$ cat src/rtl/mips_pkg.sv
// Shared MIPS pipeline definitions: opcode/funct encodings, 3-bit ALU
// opcodes, the ID-stage FSM state type and the control bundle carried
// from ID into EX.
package mips_pkg;

  // Primary opcodes (instr[31:26])
  localparam logic [5:0] OP_RTYPE = 6'h00;
  localparam logic [5:0] OP_BEQ   = 6'h04;
  localparam logic [5:0] OP_ADDI  = 6'h08;
  localparam logic [5:0] OP_LW    = 6'h23;
  localparam logic [5:0] OP_SW    = 6'h2B;

  // R-type function codes (instr[5:0])
  localparam logic [5:0] FN_ADD = 6'h20;
  localparam logic [5:0] FN_SUB = 6'h22;
  localparam logic [5:0] FN_AND = 6'h24;
  localparam logic [5:0] FN_OR  = 6'h25;
  localparam logic [5:0] FN_SLT = 6'h2A;

  // ALU opcodes understood by EX
  localparam logic [2:0] ALU_AND = 3'b000;
  localparam logic [2:0] ALU_OR  = 3'b001;
  localparam logic [2:0] ALU_ADD = 3'b010;
  localparam logic [2:0] ALU_SUB = 3'b110;
  localparam logic [2:0] ALU_SLT = 3'b111;

  typedef enum logic {RUN = 1'b0, HOLD = 1'b1} id_state_t;

  // Control bundle as registered into ID/EX
  typedef struct packed {
    logic       reg_write;
    logic       mem_read;
    logic       mem_write;
    logic       mem_to_reg;
    logic       branch;
    logic       alu_src_imm;
    logic       illegal;
    logic [2:0] alu_op;
  } ctrl_t;

  localparam int CTRL_W = $bits(ctrl_t);

endpackage

$ cat src/rtl/id_decode.sv
// Combinational instruction decoder.
//   instr      : fetched instruction
//   ctrl       : control bundle (illegal set for anything outside the set)
//   uses_rs/rt : instruction reads rs / rt (feeds load-use hazard check)
//   write_addr : destination register, 0 when nothing is written
module id_decode
  import mips_pkg::*;
(
  input  logic [31:0] instr,
  output ctrl_t       ctrl,
  output logic        uses_rs,
  output logic        uses_rt,
  output logic [4:0]  write_addr
);

  logic [5:0] op;
  logic [5:0] fn;

  assign op = instr[31:26];
  assign fn = instr[5:0];

  always_comb begin
    ctrl       = '0;
    uses_rs    = 1'b0;
    uses_rt    = 1'b0;
    write_addr = 5'd0;
    // The all-zero word is the canonical NOP: valid, no side effects.
    if (instr != 32'd0) begin
      case (op)
        OP_RTYPE: begin
          ctrl.reg_write = 1'b1;
          uses_rs        = 1'b1;
          uses_rt        = 1'b1;
          write_addr     = instr[15:11];
          case (fn)
            FN_ADD:  ctrl.alu_op = ALU_ADD;
            FN_SUB:  ctrl.alu_op = ALU_SUB;
            FN_AND:  ctrl.alu_op = ALU_AND;
            FN_OR:   ctrl.alu_op = ALU_OR;
            FN_SLT:  ctrl.alu_op = ALU_SLT;
            default: begin
              ctrl       = '0;
              ctrl.illegal = 1'b1;
              uses_rs    = 1'b0;
              uses_rt    = 1'b0;
              write_addr = 5'd0;
            end
          endcase
        end
        OP_ADDI: begin
          ctrl.alu_op      = ALU_ADD;
          ctrl.alu_src_imm = 1'b1;
          ctrl.reg_write   = 1'b1;
          uses_rs          = 1'b1;
          write_addr       = instr[20:16];
        end
        OP_LW: begin
          ctrl.alu_op      = ALU_ADD;
          ctrl.alu_src_imm = 1'b1;
          ctrl.mem_read    = 1'b1;
          ctrl.mem_to_reg  = 1'b1;
          ctrl.reg_write   = 1'b1;
          uses_rs          = 1'b1;
          write_addr       = instr[20:16];
        end
        OP_SW: begin
          ctrl.alu_op      = ALU_ADD;
          ctrl.alu_src_imm = 1'b1;
          ctrl.mem_write   = 1'b1;
          uses_rs          = 1'b1;
          uses_rt          = 1'b1;
        end
        OP_BEQ: begin
          ctrl.alu_op = ALU_SUB;
          ctrl.branch = 1'b1;
          uses_rs     = 1'b1;
          uses_rt     = 1'b1;
        end
        default: ctrl.illegal = 1'b1;
      endcase
    end
  end

endmodule

$ cat src/rtl/id_stage.sv
// MIPS instruction-decode stage: drives register-file read addresses,
// decodes the IF/ID instruction, detects load-use hazards (one-cycle
// bubble + fetch stall), honours EX flushes and registers everything
// into ID/EX.
//   clock, reset_n          : clock, async active-low reset
//   ifid_*                  : instruction, PC+4 and valid from IF/ID
//   rf_read_addr_s/t        : combinational rs/rt read addresses
//   rf_out_a/b              : register-file data (falling-edge read)
//   ex_mem_read/write_addr  : load-in-EX info for hazard detection
//   flush                   : branch taken in EX, kill ID
//   stall_if                : hold PC and IF/ID this cycle
//   idex_*                  : ID/EX pipeline register
//   bubble_count            : saturating count of load-use bubbles
module id_stage
  import mips_pkg::*;
#(
  parameter int DATA_W = 32,
  parameter int CNT_W  = 16
) (
  input  logic              clock,
  input  logic              reset_n,
  input  logic              ifid_valid,
  input  logic [31:0]       ifid_instr,
  input  logic [DATA_W-1:0] ifid_pc_plus4,
  output logic [4:0]        rf_read_addr_s,
  output logic [4:0]        rf_read_addr_t,
  input  logic [DATA_W-1:0] rf_out_a,
  input  logic [DATA_W-1:0] rf_out_b,
  input  logic              ex_mem_read,
  input  logic [4:0]        ex_write_addr,
  input  logic              flush,
  output logic              stall_if,
  output logic              idex_valid,
  output logic              idex_reg_write,
  output logic              idex_mem_read,
  output logic              idex_mem_write,
  output logic              idex_mem_to_reg,
  output logic              idex_branch,
  output logic              idex_alu_src_imm,
  output logic              idex_illegal,
  output logic [2:0]        idex_alu_op,
  output logic [DATA_W-1:0] idex_pc_plus4,
  output logic [DATA_W-1:0] idex_op_a,
  output logic [DATA_W-1:0] idex_op_b,
  output logic [DATA_W-1:0] idex_imm,
  output logic [4:0]        idex_rs,
  output logic [4:0]        idex_rt,
  output logic [4:0]        idex_write_addr,
  output logic [CNT_W-1:0]  bubble_count
);

  id_state_t         state;
  ctrl_t             dec_ctrl;
  ctrl_t             ctrl_q;
  logic              dec_uses_rs;
  logic              dec_uses_rt;
  logic [4:0]        dec_wa;
  logic [4:0]        rs;
  logic [4:0]        rt;
  logic              haz;
  logic              load_bubble;
  logic [DATA_W-1:0] imm_ext;

  assign rs             = ifid_instr[25:21];
  assign rt             = ifid_instr[20:16];
  assign rf_read_addr_s = rs;
  assign rf_read_addr_t = rt;
  assign imm_ext        = {{(DATA_W-16){ifid_instr[15]}}, ifid_instr[15:0]};

  id_decode u_dec (
    .instr      (ifid_instr),
    .ctrl       (dec_ctrl),
    .uses_rs    (dec_uses_rs),
    .uses_rt    (dec_uses_rt),
    .write_addr (dec_wa)
  );

  // $0 is never a real dependency, so a load into $0 cannot stall.
  assign haz = ifid_valid & ex_mem_read & (ex_write_addr != 5'd0) &
               ((dec_uses_rs & (ex_write_addr == rs)) |
                (dec_uses_rt & (ex_write_addr == rt)));

  // In HOLD the bubble already sits in EX, so the hazard is stale.
  // Gating with reset_n keeps the stall low while reset is asserted.
  assign stall_if    = reset_n & (state == RUN) & haz & ~flush;
  assign load_bubble = flush | ~ifid_valid | stall_if;

  always_ff @(posedge clock or negedge reset_n) begin
    if (!reset_n) begin
      state           <= RUN;
      ctrl_q          <= '0;
      idex_valid      <= 1'b0;
      idex_pc_plus4   <= '0;
      idex_op_a       <= '0;
      idex_op_b       <= '0;
      idex_imm        <= '0;
      idex_rs         <= '0;
      idex_rt         <= '0;
      idex_write_addr <= '0;
      bubble_count    <= '0;
    end else begin
      // flush forces RUN; a stall always lasts exactly one cycle
      state <= stall_if ? HOLD : RUN;

      if (load_bubble) begin
        ctrl_q          <= '0;
        idex_valid      <= 1'b0;
        idex_pc_plus4   <= '0;
        idex_op_a       <= '0;
        idex_op_b       <= '0;
        idex_imm        <= '0;
        idex_rs         <= '0;
        idex_rt         <= '0;
        idex_write_addr <= '0;
      end else begin
        ctrl_q          <= dec_ctrl;
        idex_valid      <= 1'b1;
        idex_pc_plus4   <= ifid_pc_plus4;
        idex_op_a       <= rf_out_a;
        idex_op_b       <= rf_out_b;
        idex_imm        <= imm_ext;
        idex_rs         <= rs;
        idex_rt         <= rt;
        idex_write_addr <= dec_wa;
      end

      if (stall_if && (bubble_count != {CNT_W{1'b1}}))
        bubble_count <= bubble_count + 1'b1;
    end
  end

  assign idex_reg_write   = ctrl_q.reg_write;
  assign idex_mem_read    = ctrl_q.mem_read;
  assign idex_mem_write   = ctrl_q.mem_write;
  assign idex_mem_to_reg  = ctrl_q.mem_to_reg;
  assign idex_branch      = ctrl_q.branch;
  assign idex_alu_src_imm = ctrl_q.alu_src_imm;
  assign idex_illegal     = ctrl_q.illegal;
  assign idex_alu_op      = ctrl_q.alu_op;

endmodule

$ cat config.mk
export PLATFORM = asap7
export DESIGN_NAME = id_stage
export DESIGN_NICKNAME = d
export VERILOG_FILES = /design/src/rtl/mips_pkg.sv /design/src/rtl/id_decode.sv /design/src/rtl/id_stage.sv
export SDC_FILE = /design/constraint.sdc
export NUM_CORES = 1
export LEC_CHECK = 0
export ABC_CLOCK_PERIOD_IN_PS = 400
export BUFFER_PORTS_ARGS = -buffer_cell BUFx2_ASAP7_75t_R
export CAP_MARGIN = 25
export CORE_MARGIN = 0.75
export CORE_UTILIZATION = 52
export CORNER = BC
export DETAILED_ROUTE_END_ITERATION = 7
export PLACE_DENSITY = 0.94
export SKIP_CTS_REPAIR_TIMING = 1
export SYNTH_ARGS = -nofsm -noshare
export SYNTH_HDL_FRONTEND = slang
export SYNTH_SLANG_ARGS = --single-unit
$ cat constraint.sdc
# times in ps, capacitances in fF
create_clock -name clock -period 400 [get_ports clock]
set_clock_uncertainty 15 [all_clocks]
set_input_delay 40 -clock clock [delete_from_list [all_inputs] [get_ports clock]]
set_output_delay 40 -clock clock [all_outputs]
set_load 0.5 [all_outputs]
==> impl_summary.md, run 1 <==
Yosys
The synthesized design spends more area on one cell type than any other, namely DFFASRHQNx1_ASAP7_75t_R. Counting flops with an async set or reset pin after synthesis yields a share of 100%. Counting flops and latches in the post-synthesis netlist gives between 150 and 200. The cell count after synthesis came out at 601. Sequential cells were found to cover 60.9% of the synthesized design area. After synthesis, the cell types taking the most area are DFFASRHQNx1_ASAP7_75t_R 61%, AND2x2_ASAP7_75t_R 8.6%, INVx1_ASAP7_75t_R 7.6%.

The area share of the largest cell type after synthesis is around 60%. The mean cell area of the mapped netlist is around 0.16 sq um. The mapped netlist covers 95.9 sq um. For this run, the leading register cell type out of synthesis is DFFASRHQNx1_ASAP7_75t_R. The number of unique standard cell types used by synthesis is 29.

For this run, the number of Yosys warnings is 1.

Timing
The headroom to the max-slew limit is 56.9%. Dividing the final minimum period by the clock period gives 73.8%. The final critical path time including I/O delays and setup is 295 ps.

Setup total negative slack on the finished layout was measured at 0 ps. The final-layout worst hold slack is -24.6 ps. Setup repair after global routing left no endpoint under its margin. The post-route worst setup slack is 105 ps. The hold violation count in the final report is 78.

For this run, the top clock speed supported by timing is 3.39 GHz. The number of endpoints failing setup at the final stage is 0. At the pin with the least slew margin, the transition time is ~140 ps.

The final max-slew violation count is 0.

Route
The first detailed-routing pass took 4 iterations. The ratio of routed vias to standard cells is roughly 5.9. Once detail routing completed, the nets flagged for antenna violations numbered 0. After detailed routing, the average wire length per cell comes to 1.99 um. After detailed routing, the number of remaining DRC violations is 0.

The overall routed net length is 2790 um. The via count is 8218. The detailed router finished its first iteration with 282 violations.

Floorplanning
The I/O pin count is 319. The die is 15.1 um tall. The width of the die is 15.1 um. The number of rows created at floorplan is 50.

The die covers ~230 sq um. The placeable core area is 183 sq um. For this configuration, the core starts out at a cell density of a little over half.

Placed design
Routability-driven placement finished with a final weighted congestion of 0.586. OpenSTA, run right after detailed placement, puts the worst setup slack at 65.9 ps. The HPWL after detailed placement is 1700 um. The count of buffers added on input and output ports is 318.

GRT
Entering global routing, the biggest net connects 112 pins. The first global-routing pass estimated 3290 um of wire. The aggregate global-route resource usage is around 11%.

For this run the aggregate overflow at the end of global routing stands at 0. The via count of the first global-routing pass was slightly below 7000.

Finish
The library cells used most frequently in the layout, excluding fill and tap cells, are 551 x BUFx2_ASAP7_75t_R, 167 x INVx1_ASAP7_75t_R, 154 x DFFASRHQNx1_ASAP7_75t_R, 154 x TIEHIx1_ASAP7_75t_R, 94 x AND2x2_ASAP7_75t_R. After filler insertion, the fill cell instance count of the layout stands at 699. Once layout is complete, the utilization of the core stands at between 80% and 90%. Leaving out fill and tap cells, the most frequent cell in the layout is BUFx2_ASAP7_75t_R. The fraction of final layout cells sized beyond drive strength 1 is 58.0%. The area added between synthesis and finish is 54.5%. The repair_antennas step left the layout with diodes totalling 0. The number of nets in the layout is between 1000 and 1500.

Clock tree
The TritonCTS clock tree is done. The clock latency of the later-clocked register in the worst-skew pair is 62 ps. The number of H-tree levels is 4. The maximum clock insertion buffer count is 2. The root buffer cell is BUFx4_ASAP7_75t_R.

Clock-pin slew was measured on the worst setup and hold paths at 15 ps. Clock tree synthesis inserted a total of 17 buffers. The clock net in this run drives a total of about 150 sinks.

Power
The static leakage is roughly 78 nW. The share of total power in sequential cells is 35.3%. The net load switching power is approximately 0.36 mW. The combinational cell fraction of total power is between 10% and 20%.

Per report_power, the clock group accounts for between 40 and 50% of the total. Cell internal power was estimated by the tool at 0.782 mW. The fraction of power spent switching nets is a little under a third. IR analysis of the VDD net gives a maximum drop of about 3.9 mV. The power density over the cells is slightly below 8000 mW/mm^2.

Critical path
The data arrival at the endpoint of the critical path is between 300 and 400 ps. The worst path required time is about 430 ps. The worst setup path is captured at a flop.

The worst setup path is of the flop to flop kind. The category of the worst setup path launch point is a flop. Along the worst path, the maximum fanout reaches 14.

Min path
The path class of the tightest hold or removal check is input pin to flop.

Job
Max-cap violations in this run came to 0.

Run status
The run finished, with violations left. The checks that failed: hold timing.
==> routing by layer <==
metal  vias to the layer above  wire (um)  track usage [%]  part of all wire (%)
M3                         824       1490             23.8                    54
M6                           0          0                0                     0
M2                        4281        729             21.9                    26
M4                         187        412             5.76                    15
M5                           0        152             5.25                   5.5
M1                        2926          -                -                     -
M7                           -          0                0                     0
==> worst max-delay path: stages, from the launching register on <==
cell and delay, ps:
DFFASRHQNx1_ASAP7_75t_R 54, OR5x1_ASAP7_75t_R 38, OR3x1_ASAP7_75t_R 31, OR3x1_ASAP7_75t_R 30, OR4x1_ASAP7_75t_R 34, OR2x2_ASAP7_75t_R 33
AND4x1_ASAP7_75t_R 21, XNOR2x2_ASAP7_75t_R 20
==> worst paths after layout <==
path                                endpoint  slack (ps)        startpoint  cells after the start
max                          bubble_count[6]         105   bubble_count[2]                      7
min                              idex_imm[7]         -25     ifid_instr[7]                      2
max reg2reg                  bubble_count[6]         105   bubble_count[2]                      7
min reg2reg                 bubble_count[15]          25  bubble_count[15]                      1
max in group asynchronous  idex_pc_plus4[30]         281           reset_n                      3
min in group asynchronous        idex_imm[7]         -20           reset_n                      2
==> per-stage QoR <==
stage	area, sq um	hold slack [ps]	power, mW	std cells
after floorplan	103	8.10	0.493	754
after global placement	125	24.6	0.565	1136
after detailed placement	125	25.0	0.569	1136
after CTS	131	-27.5	1.09	1167
after global routing	148	-28.0	1.17	1401
final	148	-24.6	1.14	1401
==> kinds of logic after synthesis <==
group	share of synthesized area [%]
compound gates	2.59
other cells	0.0456
buf+inv	12.2
xor+xnor	3.92
simple gates	20.3
flops	60.9
==> cells in the mapped netlist, drive strengths merged, types with 2 or more instances <==
library cell / instances
AND5: 4
BUF: 45
OA21: 4
AND2: 134
OR5: 3
AND3: 13
DFFASRHQN: 154
NOR2: 8
INV: 167
XNOR2: 23
OA211: 3
OR2: 2
NAND2: 2
AO32: 7
OR3: 5
OR4: 9
AO21: 6
AND4: 7
==> power groups by stage <==
stage          registers [mW]  logic, mW  clock network (mW)
2_1_floorplan           0.410     0.0825                   0
3_3_place_gp            0.411      0.154                   0
3_5_place_dp            0.411      0.157                   0
4_1_cts                 0.403      0.158               0.527
5_1_grt                 0.404      0.219               0.549
6_report                0.404      0.210               0.529
==> area by class of cell <==
type,instances,area [sq um],area share [%]
multi-input cells,234,25.7,17.4
inverters,167,7.30,4.93
flip-flops and latches,154,58.4,39.4
well taps,100,2.92,1.97
clock buffers,18,3.54,2.39
tie cells,154,6.74,4.55
repair buffers,561,41.4,27.9
clock inverters,13,2.14,1.45
==> registers in the layout, summed over array words and instances, names as in the netlist <==
register / cells
bubble_count: 16
idex_mem_write: 1
idex_rs: 5
idex_rt: 5
idex_alu_src_imm: 1
idex_branch: 1
idex_illegal: 1
idex_alu_op: 3
idex_op_b: 32
idex_mem_read: 1
idex_reg_write: 1
idex_write_addr: 5
state: 1
idex_valid: 1
idex_op_a: 32
idex_imm: 16
idex_pc_plus4: 32
No activity file was read; power rests on OpenSTA's default activity.
==> run 2, diff against run 1 <==
ABC_CLOCK_PERIOD_IN_PS = 280   (was 400)
CORE_UTILIZATION = 50   (was 52)
PLACE_DENSITY = 0.92   (was 0.94)
clock period = 280 ps   (was 400 ps; I/O delays follow)
==> run 2 against run 1 <==
The run still ends with hold timing unresolved. Die area grew 3.6%. First-iteration DRC count fell by 3.5%. Non-clock buffer count rose by 30. Cell count rose by 2.4%. Utilization down 1.2 points. Critical path depth unchanged. Via count up 0.28%. Global-route usage is 0.43 points lower. Maximum frequency rose by 8.7%. Critical endpoint is now bubble_count[8]. Highest routed layer unchanged.
==> impl_summary.md, run 2 (same netlist as run 1, synthesis figures left out) <==
Finish
The fraction of final layout cells sized beyond drive strength 1 was 59.0% (+0.98 points). In the layout the commonest cells are 558 x BUFx2_ASAP7_75t_R, 167 x INVx1_ASAP7_75t_R, 154 x DFFASRHQNx1_ASAP7_75t_R, 154 x TIEHIx1_ASAP7_75t_R, 94 x AND2x2_ASAP7_75t_R. In the final layout, the registers with the most flip-flops are idex_op_a x32, idex_op_b x32, idex_pc_plus4 x32. The antenna diode instance count is 0 (unchanged).

Leaving out fill and tap cells, the most frequent cell in the layout is BUFx2_ASAP7_75t_R. The number of nets in the layout came to 1457 (+2.1%). Relative to the synthesized area, the layout overhead comes to 58.4%. The post-route non-filler standard cell count is 1434 (+2.4%).

Critical path
The cell seen most often among critical-path stages is OR3x1_ASAP7_75t_R. The worst path required time was 316 ps (-116 ps). The data arrival at the endpoint of the critical path is 307 ps (-19 ps). The delay contributed by the slowest stage of the critical path came to 48 ps (-6 ps).

The worst reg2reg path depth is 7 (unchanged). The kind of end point of the critical path is a flop. The worst setup path is launched from a flop. The maximum fanout along the worst path is 14 (unchanged).

The kind of critical path is flop to flop. The signal on the critical path passes through OR5x1 > OR3x1 > OR3x1 > OR4x1 > OR2x6 > AND4x1 > XNOR2x2. Among all stages on the critical path, the largest delay is contributed by DFFASRHQNx1_ASAP7_75t_R.

Timing
The hold violation count in the final report is 112 (+44%). The headroom to the max-slew limit is 53.4% (-3.5 points). The slew at the pin with the worst max-slew slack is 149 ps (+11.2 ps). The share of the clock period used by the worst path after layout is 97.0% (+23 points).

The final max-slew violation count is 0 (unchanged). The maximum clock rate is 3.68 GHz (+8.7%). The final-layout setup total negative slack is 0 ps (unchanged). Setup repair after global routing left no endpoint under its margin. The number of endpoints failing setup at the final stage is 0 (unchanged). The final critical path time including I/O delays and setup was 272 ps (-23.7 ps). The final-layout worst hold slack is -41.7 ps (-17.1 ps).

Route
The overall routed net length came to 2860 um (+2.7%). The average wire length per cell after detail routing is 2.00 um (+0.33%). The post-route antenna net violation count is 0 (unchanged). The M3 routed wirelength is 1470 um (-1.3%). Routed signal wires occupy layers up through M5. The ratio of routed vias to standard cells is 5.75 (-2.0%). The number of iterations in the first detailed-routing pass is 3 (-1). The number of remaining DRC errors is 0 (unchanged).

The via count is 8241 (+0.28%). The detailed-routing wirelength on M2 is 760 um (+4.3%). The routed length on M4 is 456 um (+11%). The number of violations reported at the end of detailed-routing iteration 0 came to 272 (-3.5%).

Clock tree
The TritonCTS clock tree is done. The maximum clock insertion buffer count is 2 (unchanged). The clock-pin slew of the registers on the worst-case setup and hold paths is 14 ps (about the same). The number of clock sinks is 154 (unchanged). The number of CTS-inserted buffers is 17 (unchanged). The number of H-tree levels is 4 (unchanged).

The clock latency of the later-clocked register in the worst-skew pair is 68 ps (+6 ps). The root buffer cell is BUFx4_ASAP7_75t_R.

Power
The power density over the cells is 11100 mW/mm^2 (+43%). The maximum ir drop on the vdd rail is 5.43 mV (+40%). The total design power came to 1.68 mW (+47%). The static leakage is 80.9 nW (+3.4%).

Placed design
The estimated wirelength of the detail-placed design came to 1730 um (+1.8%). The quantity of I/O buffers inserted on ports is 318 (unchanged). The final RePlAce weighted congestion was 0.599 (+2.3%). The number of cells after detailed placement is 1161 (+2.2%).

Job
The number of violations of the max-capacitance limit is 0 (unchanged).

Floorplanning
The placeable core area is 190 sq um (+4.0%). The die span in y is 15.3 um (+1.8%). The number of rows created at floorplan is 51 (+2.0%). The die area is 236 sq um (+3.6%). The I/O pin count is 319 (unchanged). The width of the die was 15.3 um (+1.8%). The effective utilization at floorplan is 50.4% (-2.0 points).

GRT
The final global-route overflow total came to 0 (unchanged). The aggregate global-route resource usage is 11.1% (-0.43 points). The wire length of the first global-routing pass came to 3220 um (-2.2%). The via count of the first global-routing pass is 6667 (-1.6%). The maximum number of pins on one net before global-route repair is 93 (-17%).

Run status
The flow ran to the end, but the final reports show violations. The final reports fail on hold timing.

Min path
The class of the worst hold path is input pin to flop. The cell depth of the worst min-delay path is 2 (unchanged).
==> run 2: per-stage QoR <==
step / cell area, sq um / hold WS, ps / setup slack (ps) / util (%)
after CTS: 134 / -57.8 / 1.31 / 70.5
after global placement: 128 / 16.8 / 6.49 / 67.0
after detailed placement: 128 / 16.8 / 4.96 / 67.0
after global routing: 152 / -43.2 / 2.77 / 79.7
final: 152 / -41.7 / 8.27 / 79.7
after floorplan: 103 / -3.90 / 4.20 / -
==> run 2: final cells by class <==
class	count	area [sq um]
Multi-Input combinational cell	234	25.8
Tap cell	102	2.97
Clock inverter	14	2.97
Inverter	167	7.30
Timing Repair Buffer	591	44.0
Sequential cell	154	58.4
Clock buffer	18	3.60
Tie cell	154	6.74
Fill cell	717	38.5
==> run 2: worst max-delay path: cells and delay by family, from the launching register on <==
| kind | cells | cell delay, ps |
|---|---|---|
| simple gates | 6 | 170 |
| flops | 1 | 48 |
| xor+xnor | 1 | 20 |
==> run 2: routing by layer <==
metal	track usage [%]	vias to the layer above
M2	20.9	4251
M5	4.92	0
M4	5.71	181
M1	-	2985
M3	23.1	824
M6	0	0
M7	0	-
==> run 2: path summary, 6_finish.rpt <==
kind	startpoint	endpoint	slack, ps
worst max-delay path	bubble_count[3]	bubble_count[8]	8
worst min-delay path	ifid_instr[6]	idex_imm[6]	-42
worst max register to register	bubble_count[3]	bubble_count[8]	8
worst min register to register	bubble_count[15]	bubble_count[15]	26
max in group asynchronous	reset_n	idex_op_a[15]	154
min in group asynchronous	reset_n	idex_op_a[26]	4
==> run 2: power breakdown <==
group | total [mW] | internal [mW] | switching, mW
registers | 0.576 | 0.565 | 0.0108
clock network | 0.791 | 0.404 | 0.387
logic | 0.312 | 0.174 | 0.138
==> run 3, diff against run 2 <==
CORE_MARGIN = 2   (was 0.75)
HOLD_SLACK_MARGIN = 6.0   (was not set)
==> run 3 against run 2 <==
The flow still finishes with violations (hold timing). Highest routed layer unchanged. First-iteration DRC count is 46% lower. Sequential cell count unchanged. Routed wire length grew 15%. Critical path depth unchanged. Setup slack got worse by 2.6 ps.
==> impl_summary.md, run 3 (same netlist as run 1, synthesis figures left out) <==
Timing
The headroom to the max-slew limit is 11.8% (-42 points). The share of the clock period used by the worst path after layout is 98.0% (+0.92 points). The final-layout setup total negative slack is 0 ps (unchanged). The number of endpoints failing setup at the final stage is 0 (unchanged). The maximum clock rate is 3.65 GHz (-0.94%). The hold violation count in the final report is 107 (-4.5%). The final critical path time including I/O delays and setup is 274 ps (+2.59 ps).

The final-layout worst hold slack is -36.7 ps (+4.97 ps). The final max-slew violation count is 0 (unchanged). Setup repair after global routing left no endpoint under its margin.

The slew at the pin with the worst max-slew slack came to 282 ps (+133 ps).

Floorplanning
The width of the die was 17.8 um (+16%). The I/O pin count was 319 (unchanged). The number of rows created at floorplan is 50 (-2.0%).

The die area is 318 sq um (+35%). The die span in y came to 17.8 um (+16%). The effective utilization at floorplan is 51.6% (+1.2 points). The placeable core area is 186 sq um (-2.3%).

Placed design
The quantity of I/O buffers inserted on ports is 318 (unchanged). The number of cells after detailed placement is 1159 (-0.17%). The final RePlAce weighted congestion is 0.602 (+0.50%).

The estimated wirelength of the detail-placed design was 2170 um (+25%).

Route
The post-route antenna net violation count was 0 (unchanged). The overall routed net length is 3300 um (+15%). The number of remaining DRC errors is 0 (unchanged). The via count is 8463 (+2.7%).

The M3 routed wirelength is 1660 um (+13%). The detailed-routing wirelength on M2 is 866 um (+14%). The ratio of routed vias to standard cells is 5.91 (+2.9%). The routed length on M4 is 492 um (+7.9%). The average wire length per cell after detail routing was 2.31 um (+16%). The number of iterations in the first detailed-routing pass is 4 (+1).

The number of violations reported at the end of detailed-routing iteration 0 came to 148 (-46%).

Run status
The run finished, with violations left. The checks that failed: hold timing.

GRT
The maximum number of pins on one net before global-route repair came to 127 (+37%). The via count of the first global-routing pass is 6702 (+0.52%). The final global-route overflow total is 0 (unchanged). The aggregate global-route resource usage came to 9.53% (-1.5 points). The wire length of the first global-routing pass came to 3770 um (+17%).

Min path
The path with the worst hold slack has its endpoint at idex_imm[7]. The path class of the tightest hold or removal check is input pin to flop. The cell depth of the worst min-delay path is 2 (unchanged).

The source of the worst hold timing path is ifid_instr[7].

Job
The number of violations of the max-capacitance limit is 0 (unchanged).

Finish
In the final layout, the registers with the most flip-flops are idex_op_a x32, idex_op_b x32, idex_pc_plus4 x32. From synthesis to final layout, the design area changed by 57.5%. The post-route non-filler standard cell count is 1431 (-0.21%). The fraction of final layout cells sized beyond drive strength 1 is 59.0% (about the same). The register area is 58.4 sq um (unchanged).

The most common library cell in the layout ignoring fill and taps is BUFx2_ASAP7_75t_R. The top cell types in the final layout, fill and taps aside, are 557 x BUFx2_ASAP7_75t_R, 167 x INVx1_ASAP7_75t_R, 154 x DFFASRHQNx1_ASAP7_75t_R, 154 x TIEHIx1_ASAP7_75t_R, 94 x AND2x2_ASAP7_75t_R. The antenna diode instance count is 0 (unchanged). The fill cell total of the finished layout was 688 (-4.0%).

The area taken by multi-input logic gates is 25.8 sq um (unchanged). The utilization after layout is 81.2% (+1.5 points). The number of nets in the layout is 1456 (-0.069%).

Critical path
The launch point of the worst reg-to-reg path is bubble_count[3]. The capture instance of the worst register-to-register path is bubble_count[6]. The worst path required time is 312 ps (-4 ps).

STA classifies the critical path endpoint as a flop. The worst reg2reg path depth is 7 (unchanged). The maximum fanout along the worst path was 14 (unchanged). The delay contributed by the slowest stage of the critical path was 49 ps (about the same). The critical path goes through OR5x1 > OR3x1 > OR3x1 > OR4x1 > OR2x6 > AND4x1 > XNOR2x2. The critical-path cell with the highest stage delay is DFFASRHQNx1_ASAP7_75t_R. The category of the worst setup path launch point is a flop. The kind of critical path is flop to flop. The data arrival at the endpoint of the critical path is 306 ps (-2 ps). The cell seen most often among critical-path stages is OR3x1_ASAP7_75t_R. The worst-case register-to-register setup slack came to 6 ps (-3 ps).

Clock tree
The maximum clock insertion buffer count is 2 (unchanged). The number of CTS-inserted buffers is 17 (unchanged). The clock-pin slew of the registers on the worst-case setup and hold paths is 13 ps (about the same). The number of H-tree levels is 4 (unchanged). The root buffer cell is BUFx4_ASAP7_75t_R.

The number of clock sinks is 154 (unchanged). The clock latency of the later-clocked register in the worst-skew pair is 63 ps (-4 ps). The TritonCTS clock tree is done.

Power
The static leakage is 81.1 nW (+0.22%). The power density over the cells came to 11200 mW/mm^2 (+1.2%). The maximum ir drop on the vdd rail came to 7.58 mV (+39%).
## run 3: cell count changes in the layout (fill, tap and decap cells not counted), sizes merged
cell / change
BUF: +1
INV: +2
CKINVDC: -4
## run 3: area by class of cell
class                           instances  area share [%]
Clock buffer                           20            2.66
Clock inverter                         12            1.22
Inverter                              167            4.84
Multi-Input combinational cell        234            17.1
Sequential cell                       154            38.7
Tap cell                              100            1.93
Tie cell                              154            4.46
Timing Repair Buffer                  590            29.1
## run 3: worst max path at each step
stage / from / end / slack (ps)
after floorplan: bubble_count[0] / bubble_count[12] / 4
after global placement: ifid_instr[26] / bubble_count[10] / 10
final: bubble_count[3] / bubble_count[6] / 6
after CTS: bubble_count[3] / bubble_count[6] / 2
after global routing: bubble_count[3] / bubble_count[6] / 2
after detailed placement: bubble_count[3] / bubble_count[8] / 8
## run 3: worst max-delay path: cells and delay by family (launching register included)
family	cells	cell delay (ps)
xor+xnor	1	20
simple gates	6	171
flops	1	49
## run 3: metrics by stage
step           cell area [sq um]  hold WS (ps)  setup slack [ps]  power (mW)
2_1_floorplan                103         -3.90              4.20       0.704
3_3_place_gp                 128          24.8              10.2       0.820
3_5_place_dp                 128          24.4              7.89       0.824
4_1_cts                      133         -39.3              1.69        1.61
5_1_grt                      151         -40.7              1.98        1.73
6_report                     151         -36.7              5.68        1.69
## run 3: metal layers
metal | share of wire [%] | global-route usage [%] | vias up
M7 | 0 | 0 | -
M6 | 0 | 0 | 0
M5 | 8.6 | 6.75 | 0
M4 | 15 | 6.16 | 228
M3 | 50 | 18.1 | 907
M2 | 26 | 16.5 | 4344
M1 | - | - | 2984
## run 3: report_power, final
group | internal [mW] | total, mW | switching (mW) | leakage, nW
Sequential | 0.566 | 0.576 | 0.0108 | 16.5
Combinational | 0.174 | 0.314 | 0.141 | 59.8
Clock | 0.433 | 0.799 | 0.366 | 4.77
